$ cat src/rtl/piso_tx_sched.sv
// Round-robin transmit scheduler for a shared WIDTH-bit PISO shifter.
// Grants one pending requester, loads the shifter, then times the frame and inter-frame gap.
module piso_tx_sched #(
  parameter int NREQ  = 4,
  parameter int WIDTH = 4,
  parameter int GAP   = 1
) (
  input  logic                      clk,
  input  logic                      rst,
  input  logic [NREQ-1:0]           req,
  input  logic [NREQ*WIDTH-1:0]     req_data,
  output logic [NREQ-1:0]           gnt,
  output logic                      piso_load,
  output logic [WIDTH-1:0]          piso_data,
  output logic                      frame_valid,
  output logic [$clog2(NREQ)-1:0]   active_id,
  output logic                      busy,
  output logic                      done,
  output logic [1:0]                state_dbg
);

  localparam int IDW  = $clog2(NREQ);
  localparam int CMAX = (WIDTH > GAP) ? WIDTH : GAP;
  localparam int CW   = $clog2(CMAX + 1);
  localparam logic [CW-1:0] SHIFT_INIT = CW'(WIDTH - 1);
  localparam logic [CW-1:0] GAP_INIT   = CW'((GAP > 0) ? GAP - 1 : 0);

  typedef enum logic [1:0] {
    S_IDLE  = 2'd0,
    S_LOAD  = 2'd1,
    S_SHIFT = 2'd2,
    S_GAP   = 2'd3
  } state_t;

  state_t            state_q, state_d;
  logic [CW-1:0]     cnt_q, cnt_d;
  logic [IDW-1:0]    ptr_q, ptr_d;
  logic [IDW-1:0]    win, idx;
  logic              found;
  logic              take;
  logic [NREQ-1:0]   gnt_d;
  logic              load_d, fv_d, done_d, busy_d;
  logic [WIDTH-1:0]  data_d;
  logic [IDW-1:0]    id_d;

  // Handshake: req is a level held until the requester sees its gnt pulse, and is
  // dropped on the following edge; a grant is a one-cycle pulse issued only from IDLE.
  always_comb begin
    win   = '0;
    idx   = '0;
    found = 1'b0;
    for (int k = 0; k < NREQ; k++) begin
      idx = IDW'((int'(ptr_q) + k) % NREQ);
      if (!found && req[idx]) begin
        win   = idx;
        found = 1'b1;
      end
    end
  end

  assign take      = (state_q == S_IDLE) && found;
  assign state_dbg = state_q;

  // Next-state and counter/pointer logic.
  always_comb begin
    state_d = state_q;
    cnt_d   = cnt_q;
    ptr_d   = ptr_q;
    case (state_q)
      S_IDLE: begin
        if (found) begin
          state_d = S_LOAD;
          ptr_d   = (win == IDW'(NREQ - 1)) ? '0 : win + 1'b1;
        end
      end
      S_LOAD: begin
        state_d = S_SHIFT;
        cnt_d   = SHIFT_INIT;
      end
      S_SHIFT: begin
        if (cnt_q == '0) begin
          if (GAP > 0) begin
            state_d = S_GAP;
            cnt_d   = GAP_INIT;
          end else begin
            state_d = S_IDLE;
          end
        end else begin
          cnt_d = cnt_q - 1'b1;
        end
      end
      S_GAP: begin
        if (cnt_q == '0) state_d = S_IDLE;
        else             cnt_d   = cnt_q - 1'b1;
      end
      default: state_d = S_IDLE;
    endcase
  end

  // Next values of the registered outputs; piso_data/active_id hold until the next grant.
  always_comb begin
    gnt_d  = take ? (NREQ'(1) << win) : '0;
    load_d = take;
    data_d = take ? req_data[int'(win)*WIDTH +: WIDTH] : piso_data;
    id_d   = take ? win : active_id;
    fv_d   = (state_d == S_SHIFT);
    done_d = (state_q == S_SHIFT) && (cnt_q == '0);
    busy_d = (state_d != S_IDLE);
  end

  always_ff @(posedge clk or posedge rst) begin
    if (rst) begin
      state_q     <= S_IDLE;
      cnt_q       <= '0;
      ptr_q       <= '0;
      gnt         <= '0;
      piso_load   <= 1'b0;
      piso_data   <= '0;
      frame_valid <= 1'b0;
      active_id   <= '0;
      busy        <= 1'b0;
      done        <= 1'b0;
    end else begin
      state_q     <= state_d;
      cnt_q       <= cnt_d;
      ptr_q       <= ptr_d;
      gnt         <= gnt_d;
      piso_load   <= load_d;
      piso_data   <= data_d;
      frame_valid <= fv_d;
      active_id   <= id_d;
      busy        <= busy_d;
      done        <= done_d;
    end
  end

endmodule

$ cat config.mk
export PLATFORM = ihp-sg13g2
export DESIGN_NAME = piso_tx_sched
export DESIGN_NICKNAME = d
export VERILOG_FILES = /design/src/rtl/piso_tx_sched.sv
export SDC_FILE = /design/constraint.sdc
export NUM_CORES = 1
export LEC_CHECK = 0
export ABC_AREA = 1
export BUFFER_PORTS_ARGS = -buffer_cell sg13g2_buf_2
export CAP_MARGIN = 20
export CORE_MARGIN = 20
export CORE_UTILIZATION = 30
export CTS_CLUSTER_DIAMETER = 120
export DETAILED_ROUTE_END_ITERATION = 12
export HOLD_SLACK_MARGIN = 0.02
export PLACE_DENSITY_LB_ADDON = 0.15
export SLEW_MARGIN = 10
export SYNTH_ARGS = -nofsm -noshare
export SYNTH_HDL_FRONTEND = slang
export SYNTH_SLANG_ARGS = --single-unit
$ cat constraint.sdc
create_clock -name clk -period 1.4 [get_ports clk]
set_clock_uncertainty 0.15 [all_clocks]
set_input_delay 0.28 -clock clk [delete_from_list [all_inputs] [get_ports clk]]
set_output_delay 0.28 -clock clk [all_outputs]
set_load 0.01 [all_outputs]
* Yosys cells after proc, flatten, opt, wreduce, memory -nomap -nowiden *
Index checks and enable logic that the tools add are counted.

cells by class
  add/subtract/negate cells = 5
  multiply operators = 0
  div/mod/pow operators = 0
  magnitude comparators = 4
  equal/unequal tests = 6
  shifts and indexed selects = 2
  multiplexer cells = 25
  bitwise gates (word level) = 0
  reduce and logical (&&, ||, !) cells = 14

operators with widths
  operator                                                              number
  2-bit two-way mux                                                     8
  16-bit by 5-bit variable part select with 4-bit output                1
  2-bit by 3-bit < comparator with 1-bit output, second input constant  4
  3-bit one-hot mux with 3 select lines                                 1
  1-bit binary-select mux with 2-bit select                             4
  2-bit == test, second input constant                                  4
  1-bit two-way mux                                                     8
  2-bit one-hot mux with 4 select lines                                 1
  3-bit two-way mux                                                     2
  1-bit logical AND                                                     5
  2-bit by 1-bit adder with 2-bit output, second input constant         2
  2-bit adder, second input constant                                    2
  4-bit two-way mux                                                     1
  2-bit AND reduction                                                   2
  1-bit by 2-bit << shifter with 4-bit output, first input constant     1
  1-bit logical NOT                                                     3
  3-bit logical NOT                                                     1
  3-bit nonzero test                                                    1
  3-bit by 1-bit subtractor with 3-bit output, second input constant    1
  2-bit by 1-bit == test with 1-bit output, second input constant       1
  2-bit logical NOT                                                     1
  2-bit != test, second input constant                                  1
  2-bit nonzero test                                                    1

storage, ports and cells
  register bits after elaboration = 21
  bits in latches = 0
  memory bits (writable) = 0
  memory bits (read-only) = 0
  input port bits = 22
  output and inout port bits = 16
  logic and storage cells = 66
  memories kept = 0

* Logic depth before layout (Yosys ltp) *
Gate-level depths: netlist of run 1.

  depth after elaboration = 15
  gate-level depth with buffers = 15
  gate-level depth less buffers = 14

* Worst setup path before layout of run 1 *
Ideal clock, no wire load.

  path kind = reg2reg
  start = reg ptr_q[0]
  end = reg piso_data[0]
  setup time = 0.118 ns
  arrival time = 1.090 ns
  data required time = 1.132 ns
  path slack = 0.042 ns
  cell stages (with the launch flop) = 15
  buffers on the path = 1
  period minus slack after synthesis = 1.358 ns
  path through = dfrbpq_1 -> buf_16 -> inv_8 -> nand2_2 -> nand2_2 -> nor2_2 -> nor2b_2 -> nand2_2 -> nand2_2 -> nand2_2 -> nand2_2 -> nor2b_1 -> nor2_1 -> nor2b_1 -> nor2b_2

between the ends
  cells in the longest elaborated chain, start to end = 13
  elaborated cells on any way between the ends = 27
  those cells by class = 3 x add/sub; 1 x shift; 16 x mux; 7 x reduce/logical

RTL lines
  element                                                                          RTL line  RTL
  from (decl)                                                                      37        logic [IDW-1:0] ptr_q, ptr_d;
  from (signal assigned)                                                           126       ptr_q <= ptr_d;
  branches (longest 13 deep; another with 2-bit by 1-bit adder with 2-bit output)  --
  to (signal assigned)                                                             129       piso_data <= data_d;
  to (decl)                                                                        14        output logic [WIDTH-1:0] piso_data,

Several ways; the timed one is not identified. The select of a mux whose other input is x is not followed.
A chain may end at the register's enable or synchronous reset.

* Final worst setup path of run 1 *
  start = reg ptr_q[0]
  end = reg piso_data[3]

The elaborated chain is that of the path after synthesis.

==> results of run 1 <==
-- critical path, cell delays in order, from the launching register on --
cell	delay, ns
dfrbpq_2	0.21
buf_8	0.09
inv_8	0.03
nand2_1	0.04
nand2_2	0.06
nand2_2	0.05
buf_1	0.08
nand4_1	0.15
nand3_1	0.08
buf_2	0.09
nor2_2	0.05
nand2_1	0.04
nand3_1	0.09
nor2b_1	0.10
nor2b_2	0.04
-- routing by layer --
layer | vias up | GRT usage (%)
Metal1 | 670 | -
Metal2 | 474 | 10.5
Metal3 | 6 | 6.24
Metal4 | 0 | 0
Metal5 | - | 0
-- metrics by stage --
stage                     instances  TNS (ns)
after global placement          215    -0.951
final                           238    -0.492
after detailed placement        215    -0.932
after CTS                       229    -0.537
after floorplan                 153         0
after global routing            238     -1.93
-- flip-flops by register name, summed over array words and instances, names as in the netlist --
name and flops:
frame_valid 1, piso_load 1, gnt 4, busy 1, state_dbg 2, active_id 2, ptr_q 2, piso_data 4
cnt_q 3, done 1
-- kinds of logic (layout without fill, tap and decap cells) --
| family | after synthesis | after routing | synth area share [%] |
|---|---|---|---|
| buf+inv | 18 | 103 | 7.40 |
| simple gates | 100 | 100 | 39.9 |
| compound gates | 12 | 12 | 5.29 |
| xor+xnor | 2 | 2 | 1.30 |
| flops | 21 | 21 | 46.1 |
-- cells in the final DEF (no fill, tap or decap), types with 5 or more instances in the layout --
cell type  count
nor2b_2        8
nor2_2         9
nand3_1       14
buf_2         46
o21ai_1        5
inv_1         14
buf_1         30
nand2_1       18
nand2_2       19
dfrbpq_1      19
nor2_1        15
buf_4          5
nor2b_1        6
-- Yosys cell counts --
library cell and count:
a21o_1 1, a21oi_1 5, a21oi_2 1, and2_1 1, buf_16 1, buf_2 1, buf_4 1, dfrbpq_1 21
inv_1 13, inv_2 1, inv_8 1, nand2_1 25, nand2_2 12, nand2b_1 4, nand3_1 14, nand3b_1 1
nand4_1 1, nor2_1 18, nor2_2 6, nor2b_1 8, nor2b_2 6, nor3_1 4, o21ai_1 5, xnor2_1 1
xor2_1 1
-- layout make-up --
| cell class | instances | area, µm² |
|---|---|---|
| Fill cell | 477 | 4100 |
| Multi-Input combinational cell | 114 | 1090 |
| Sequential cell | 21 | 1030 |
| Timing Repair Buffer | 80 | 729 |
| Inverter | 15 | 103 |
| Clock buffer | 5 | 72.6 |
| Clock inverter | 3 | 16.3 |
-- what timing repair did --
| item | CTS | global route |
|---|---|---|
| setup buffers | 7 | 10 |
| endpoints found under the setup margin | 13 | 14 |
| gates resized for setup | 10 | 17 |
| hold buffers | 0 | 0 |
| pin swaps | 5 | 10 |
-- how the worst max path moves through the flow --
stage	depth (start not counted)	to	slack, ns
finish	14	piso_data[3]$_DFFE_PP0P_	-0.07
detailed placement	13	piso_data[3]$_DFFE_PP0P_	-0.14
global route	13	piso_data[3]$_DFFE_PP0P_	-0.22
floorplan	14	piso_data[0]$_DFFE_PP0P_	0.04
global placement	12	piso_data[3]$_DFFE_PP0P_	-0.13
CTS	14	piso_data[3]$_DFFE_PP0P_	-0.09
==> impl_metrics.json, run 1 <==
{
  "status": "complete, but fails checks",
  "violations": "setup timing",
  "max_freq_mhz": 679,
  "min_from": "cnt_q[2]$_DFFE_PP0P_",
  "synth.top_cell.area_share_pct": 46.1,
  "fin_area_um2": 3050,
  "reg2reg_from": "ptr_q[0]$_DFFE_PP0P_",
  "vias": 1150,
  "synth.area.top_cells": "dfrbpq_1 (46%), nand2_1 (8.1%), nand2_2 (5.9%)",
  "grt_max_degree": 9,
  "grt_pass1_wl_um": 7160,
  "fp.coreArea_um2": 7150,
  "wl_um": 4650,
  "start_util_pct": 31.2,
  "final_antenna_net_count": 0,
  "ys_seq_area_share_pct": 46.1,
  "cp_max_fo": 6,
  "n_antenna_cell": 0,
  "root_buffer": "buf_4",
  "first_iter_violations": 33,
  "worstHoldPathType": "register to register",
  "ff2ff_path_depth": 14,
  "synth_cell_types": 25,
  "cp.arrival_ns": 1.40,
  "cts_buffers": 5,
  "synth_area_um2": 2230,
  "dp_hpwl_um": 3710,
  "via_per_inst": 4.83,
  "placement_rows": 22,
  "clk_pin_slew_ns": 0.04,
  "taps": 0,
  "finish.utilization_pct": 42.6,
  "final_max_slew_viol_count": 0,
  "whs_path_depth": 1,
  "wl_per_cell_um": 19.6,
  "grt_overflow_total": 0,
  "route.detailed.drc": 0,
  "setup_viol": 10,
  "die_w_um": 126,
  "syn_nets": 175,
  "io_buffers": 37,
  "area_growth_pct": 36.6,
  "holdWs_ns": 0.137,
  "drv_cap": 0,
  "ys_seq_elements": 21,
  "grt_use_total_pct": 4.04,
  "clk_path_buf_depth": 2,
  "hold_path_end": "cnt_q[2]$_DFFE_PP0P_",
  "wl_metal2_um": 2690,
  "fanout_violations": 0,
  "critPathKind": "register to register",
  "max_slew_margin_pct": 91.5,
  "die_area_um2": 15900,
  "gp_congestion": 0.497,
  "grt_pass1_vias": 1196,
  "finalCritPeriodShare_pct": 105,
  "wl_metal4_um": 46,
  "crit_path_start_kind": "register",
  "hold_violations": 0,
  "clkLatencyLatePin_ns": 0.19,
  "pin_count": 38,
  "yosysTopAreaCell": "dfrbpq_1",
  "crit_required_ns": 1.33,
  "worstMarginPinSlew_ns": 0.214,
  "finalNetCount": 259,
  "critPathLaunch": "ptr_q[0]$_DFFE_PP0P_",
  "ys_warn_count": 1,
  "cts_num_sinks": 21,
  "fin_crit_ns": 1.47,
  "place_area_um2": 2740,
  "final.setup.worst_slack_ns": -0.0732,
  "rsz0062_at_grt": "yes",
  "syn_avg_cell_area_um2": 14.6,
  "top_layer_used": "Metal4",
  "r2r_slack_ns": -0.07,
  "cp-end-kind": "register",
  "antenna_found_initial": 0,
  "cts_tree": "built",
  "drive_gt1_share_pct": 42.0,
  "wl_metal3_um": 1920,
  "r2r-end": "piso_data[3]$_DFFE_PP0P_",
  "netlist_instances": 153,
  "first_pass_iters": 4,
  "cts_htree_levels": 2,
  "dp_slack_ns": -0.136,
  "chipHeight_um": 126
}
Power of run 1 is not shown: default switching activity piles up to over one toggle a cycle in this logic, so the estimate is an artifact.
==> run 2: changes to the inputs <==
Settings changed: BUFFER_PORTS_ARGS -buffer_cell sg13g2_buf_2 to unset, DONT_BUFFER_PORTS set to 1, RECOVER_POWER set to 100.
Clock period 1.4 ns to 1.3 ns, I/O delays scaled along.
==> run 2 against run 1 <==
  * The flow still finishes with violations (setup timing)
  * Via count fell by 6.8%
  * Setup slack worse by 0.13 ns
  * Sequential share of layout area is 4.5 points higher
  * Critical path depth down 3
  * Final cell count is 16% lower
  * Final area shrank 12%
  * Worst hold slack got worse by 0.0036 ns
  * Sequential cell count stayed put
  * Critical endpoint unchanged
  * Highest routed layer unchanged
==> impl_metrics.json, run 2 (synthesis results as in run 1) <==
{
  "status": "complete, but fails checks",
  "violations": "setup timing",
  "io_buffers": 0,
  "chipHeight_um": 126,
  "grt_pass1_wl_um": 6910,
  "first_iter_violations": 60,
  "reg2reg_from": "ptr_q[0]$_DFFE_PP0P_",
  "finalCritPeriodShare_pct": 116,
  "max_slew_margin_pct": 91.6,
  "clkLatencyLatePin_ns": 0.19,
  "grt_use_total_pct": 4.00,
  "setup_viol": 13,
  "dp_hpwl_um": 3650,
  "drv_cap": 0,
  "crit_path_start_kind": "register",
  "layout_commonest_cell": "buf_1",
  "fin_cells": 201,
  "die_area_um2": 15900,
  "max_freq_mhz": 664,
  "cp-endpoint": "piso_data[3]$_DFFE_PP0P_",
  "route.detailed.drc": 0,
  "cts_tree": "built",
  "wl_per_cell_um": 22.1,
  "finalNetCount": 222,
  "root_buffer": "buf_4",
  "start_util_pct": 31.2,
  "hold_buffers": 0,
  "area_growth_pct": 20.5,
  "final_antenna_net_count": 0,
  "ff2ff_path_depth": 11,
  "fp.coreArea_um2": 7150,
  "r2r_slack_ns": -0.21,
  "cpMaxStageDelayCell": "dfrbpq_2",
  "drive_gt1_share_pct": 30.8,
  "placed_cells": 182,
  "via_per_inst": 5.33,
  "final_max_slew_viol_count": 0,
  "fanout_violations": 0,
  "rsz0062_at_grt": "yes",
  "dp_slack_ns": -0.245,
  "grt_overflow_total": 0,
  "vias": 1072,
  "cpPeakStageDelay_ns": 0.27,
  "final.setup.worst_slack_ns": -0.205,
  "gp_congestion": 0.513,
  "clk_path_buf_depth": 2,
  "cts_buffers": 5,
  "cp-end-kind": "register",
  "worstHoldPathType": "input port to register",
  "cts_num_sinks": 21,
  "r2r-end": "piso_data[3]$_DFFE_PP0P_",
  "die_w_um": 126,
  "n_antenna_cell": 0,
  "reg_top3": "gnt (4), piso_data (4), cnt_q (3)",
  "grt_max_degree": 9,
  "cp.arrival_ns": 1.43,
  "placement_rows": 22,
  "cp_max_fo": 8,
  "crit_required_ns": 1.22,
  "holdWs_ns": 0.133,
  "first_pass_iters": 4,
  "wl_um": 4440,
  "worstMarginPinSlew_ns": 0.212,
  "fin_crit_ns": 1.51,
  "pin_count": 38,
  "seq_area_um2": 1030,
  "n_fill_cell": 481,
  "hold_violations": 0,
  "multiInputGateArea_um2": 1120,
  "clk_pin_slew_ns": 0.04,
  "antenna_found_initial": 0,
  "cts_htree_levels": 2,
  "critPathKind": "register to register",
  "critPathLaunch": "ptr_q[0]$_DFFE_PP0P_",
  "final_cell_mix": "buf_1 (36), nand2_2 (21), dfrbpq_1 (20)",
  "grt_pass1_vias": 1145,
  "crit_chain": "xnor2_1 > nand2_2 > buf_1 > nand4_1 > nand3_1 > buf_2 > nor2_2 > nand2_1 > nand3_1 > nor2b_2 > nor2b_2",
  "taps": 0
}
run 2: repair_timing:
item | in CTS | in global routing
endpoints found under the setup margin | 14 | 15
setup buffers | 10 | 3
pin swaps | 12 | 8
gates resized for setup | 18 | 7
run 2: worst min-delay path by stage:
stage	from	end	slack, ns	depth (start not counted)
2_1_floorplan	cnt_q[2]$_DFFE_PP0P_	cnt_q[2]$_DFFE_PP0P_	0.11	1
3_3_place_gp	cnt_q[2]$_DFFE_PP0P_	cnt_q[2]$_DFFE_PP0P_	0.12	1
3_5_place_dp	cnt_q[2]$_DFFE_PP0P_	cnt_q[2]$_DFFE_PP0P_	0.12	1
4_1_cts	cnt_q[2]$_DFFE_PP0P_	cnt_q[2]$_DFFE_PP0P_	0.14	1
5_1_grt	req_data[5]	piso_data[1]$_DFFE_PP0P_	0.14	4
6_report	req_data[4]	piso_data[0]$_DFFE_PP0P_	0.13	4
run 2: through the flow:
step | cell area [µm²] | TNS (ns) | utilization (%)
2_1_floorplan | 2240 | -0.124 | -
3_5_place_dp | 2430 | -1.82 | 34.1
6_report | 2690 | -1.66 | 37.6
5_1_grt | 2690 | -3.16 | 37.6
3_3_place_gp | 2430 | -1.57 | 34.1
4_1_cts | 2650 | -1.73 | 37.1
run 2: cell type report:
cell class,count,area share (%)
clock buffers,5,2.70
multi-input cells,114,41.8
flip-flops and latches,21,38.4
clock inverters,3,0.608
inverters,15,3.71
repair buffers,43,12.8
run 2: critical path, delay by kind of cell (launching register included):
kind | cells | cell delay, ns
simple gates | 8 | 0.61
flops | 1 | 0.27
buf+inv | 2 | 0.19
xor+xnor | 1 | 0.15
run 2: per-layer routing:
| layer | up-vias | routed length (µm) | share of wire, % | track usage (%) |
|---|---|---|---|---|
| Metal1 | 593 | - | - | - |
| Metal2 | 467 | 2540 | 57 | 10.4 |
| Metal3 | 12 | 1850 | 42 | 6.17 |
| Metal4 | 0 | 49 | 1.1 | 0 |
| Metal5 | - | 0 | 0 | 0 |
Power of run 2 is left out for the same reason.
==> run 3: changes to the inputs <==
Settings changed: CORE_UTILIZATION 30 to 55.
==> run 3 against run 2 <==
  * Via count shrank 0.93%
  * Register-to-register slack worse by 0.06 ns
  * Routed wire length is 4.4% lower
  * Count of clock-buffer cells in the layout unchanged
  * Final cell count is 1.0% lower
  * Core utilization grew 32 points
  * Critical path depth increased by 1
  * The flow still finishes with violations (setup timing)
==> impl_metrics.json, run 3 (synthesis results as in run 1) <==
{
  "fin_crit_ns": 1.57,
  "clk_path_buf_depth": 2,
  "vias": 1062,
  "root_buffer": "buf_2",
  "cp.arrival_ns": 1.50,
  "placement_rows": 16,
  "fin_cells": 199,
  "final_cell_mix": "buf_1 (30), nand2_2 (20), dfrbpq_1 (20)",
  "taps": 0,
  "final.setup.worst_slack_ns": -0.266,
  "grt_max_degree": 9,
  "finish.utilization_pct": 70.1,
  "dp_hpwl_um": 3400,
  "fin_area_um2": 2690,
  "antenna_found_initial": 0,
  "critPathKind": "register to register",
  "hold_buffers": 0,
  "hold_violations": 0,
  "grt_pass1_vias": 1080,
  "max_freq_mhz": 639,
  "via_per_inst": 5.34,
  "status": "complete, but fails checks",
  "cp_max_fo": 8,
  "worstHoldPathType": "input port to async pin",
  "cts_htree_levels": 2,
  "finalCritPeriodShare_pct": 120,
  "violations": "setup timing",
  "finalNetCount": 220,
  "area_growth_pct": 20.4,
  "n_fill_cell": 186,
  "gp_congestion": 0.584,
  "grt_overflow_total": 0,
  "final_max_slew_viol_count": 0,
  "clk_pin_slew_ns": 0.06,
  "drive_gt1_share_pct": 31.7,
  "wl_um": 4250,
  "rsz0062_at_grt": "yes",
  "clkLatencyLatePin_ns": 0.19,
  "cts_tree": "built",
  "chipHeight_um": 104,
  "crit_path_start_kind": "register",
  "drv_cap": 0,
  "crit_required_ns": 1.24,
  "die_w_um": 104,
  "wl_per_cell_um": 21.4,
  "cts_buffers": 5,
  "final_antenna_net_count": 0,
  "worstMarginPinSlew_ns": 0.198,
  "place_area_um2": 2430,
  "reg_top3": "gnt (4), piso_data (4), cnt_q (3)",
  "n_antenna_cell": 0,
  "die_area_um2": 10700,
  "fp.coreArea_um2": 3830,
  "cp-end-kind": "register",
  "route.detailed.drc": 0,
  "placed_cells": 183,
  "grt_pass1_wl_um": 6880,
  "setup_viol": 15,
  "first_iter_violations": 63,
  "io_buffers": 0,
  "grt_use_total_pct": 5.90,
  "cts_num_sinks": 21,
  "first_pass_iters": 4,
  "start_util_pct": 58.2,
  "layout_commonest_cell": "buf_1",
  "fanout_violations": 0,
  "max_slew_margin_pct": 92.1,
  "pin_count": 38
}
## run 3: path summary, 6_finish.rpt
check / startpoint / endpoint / slack [ns] / cells after the start
max: ptr_q[0]$_DFFE_PP0P_ / piso_data[3]$_DFFE_PP0P_ / -0.27 / 12
min reg2reg: cnt_q[2]$_DFFE_PP0P_ / cnt_q[2]$_DFFE_PP0P_ / 0.14 / 1
max in group asynchronous: rst / frame_valid$_DFF_PP0_ / 0.60 / 2
min in group clk: req_data[5] / piso_data[1]$_DFFE_PP0P_ / 0.14 / 4
max reg2reg: ptr_q[0]$_DFFE_PP0P_ / piso_data[3]$_DFFE_PP0P_ / -0.27 / 12
min: rst / ptr_q[0]$_DFFE_PP0P_ / 0.14 / 1
## run 3: metal layers
metal | track usage [%] | wire length, µm | vias up | part of all wire (%)
Metal5 | 0 | 0 | - | 0
Metal4 | 0 | 61 | 0 | 1.4
Metal3 | 8.85 | 1810 | 22 | 43
Metal2 | 15.7 | 2380 | 449 | 56
Metal1 | - | - | 591 | -
## run 3: repair_timing
| action | in CTS | in global routing |
|---|---|---|
| pin swaps | 11 | 11 |
| resized for setup | 24 | 4 |
| setup buffers | 7 | 4 |
| endpoints found under the setup margin | 15 | 15 |
## run 3: layout make-up
class                   count  area [µm²]  share of cell area [%]
multi-input cells         114        1100                    40.9
inverters                  15         105                    3.92
clock inverters             3        16.3                   0.608
flip-flops and latches     21        1030                    38.4
clock buffers               5        45.4                    1.69
repair buffers             41         390                    14.5
## run 3: through the flow
stage	hold slack (ns)	setup slack, ns	setup TNS, ns
2_1_floorplan	0.110	-0.0317	-0.124
3_3_place_gp	0.122	-0.162	-1.26
3_5_place_dp	0.121	-0.235	-1.73
4_1_cts	0.126	-0.215	-1.86
5_1_grt	0.127	-0.390	-4.04
6_report	0.136	-0.266	-2.65
## run 3: worst max-delay path, stage by stage, from the launching register on
cell and delay [ns]:
dfrbpq_2 0.29, xor2_1 0.18, nand2_2 0.09, nand2_2 0.06, buf_2 0.09, a21oi_1 0.10
nand2_2 0.05, nand2_2 0.08, buf_2 0.11, nand3_1 0.04, nand3_1 0.11, nor2b_2 0.08
nor2b_2 0.03
Power of run 3 is left out for the same reason.
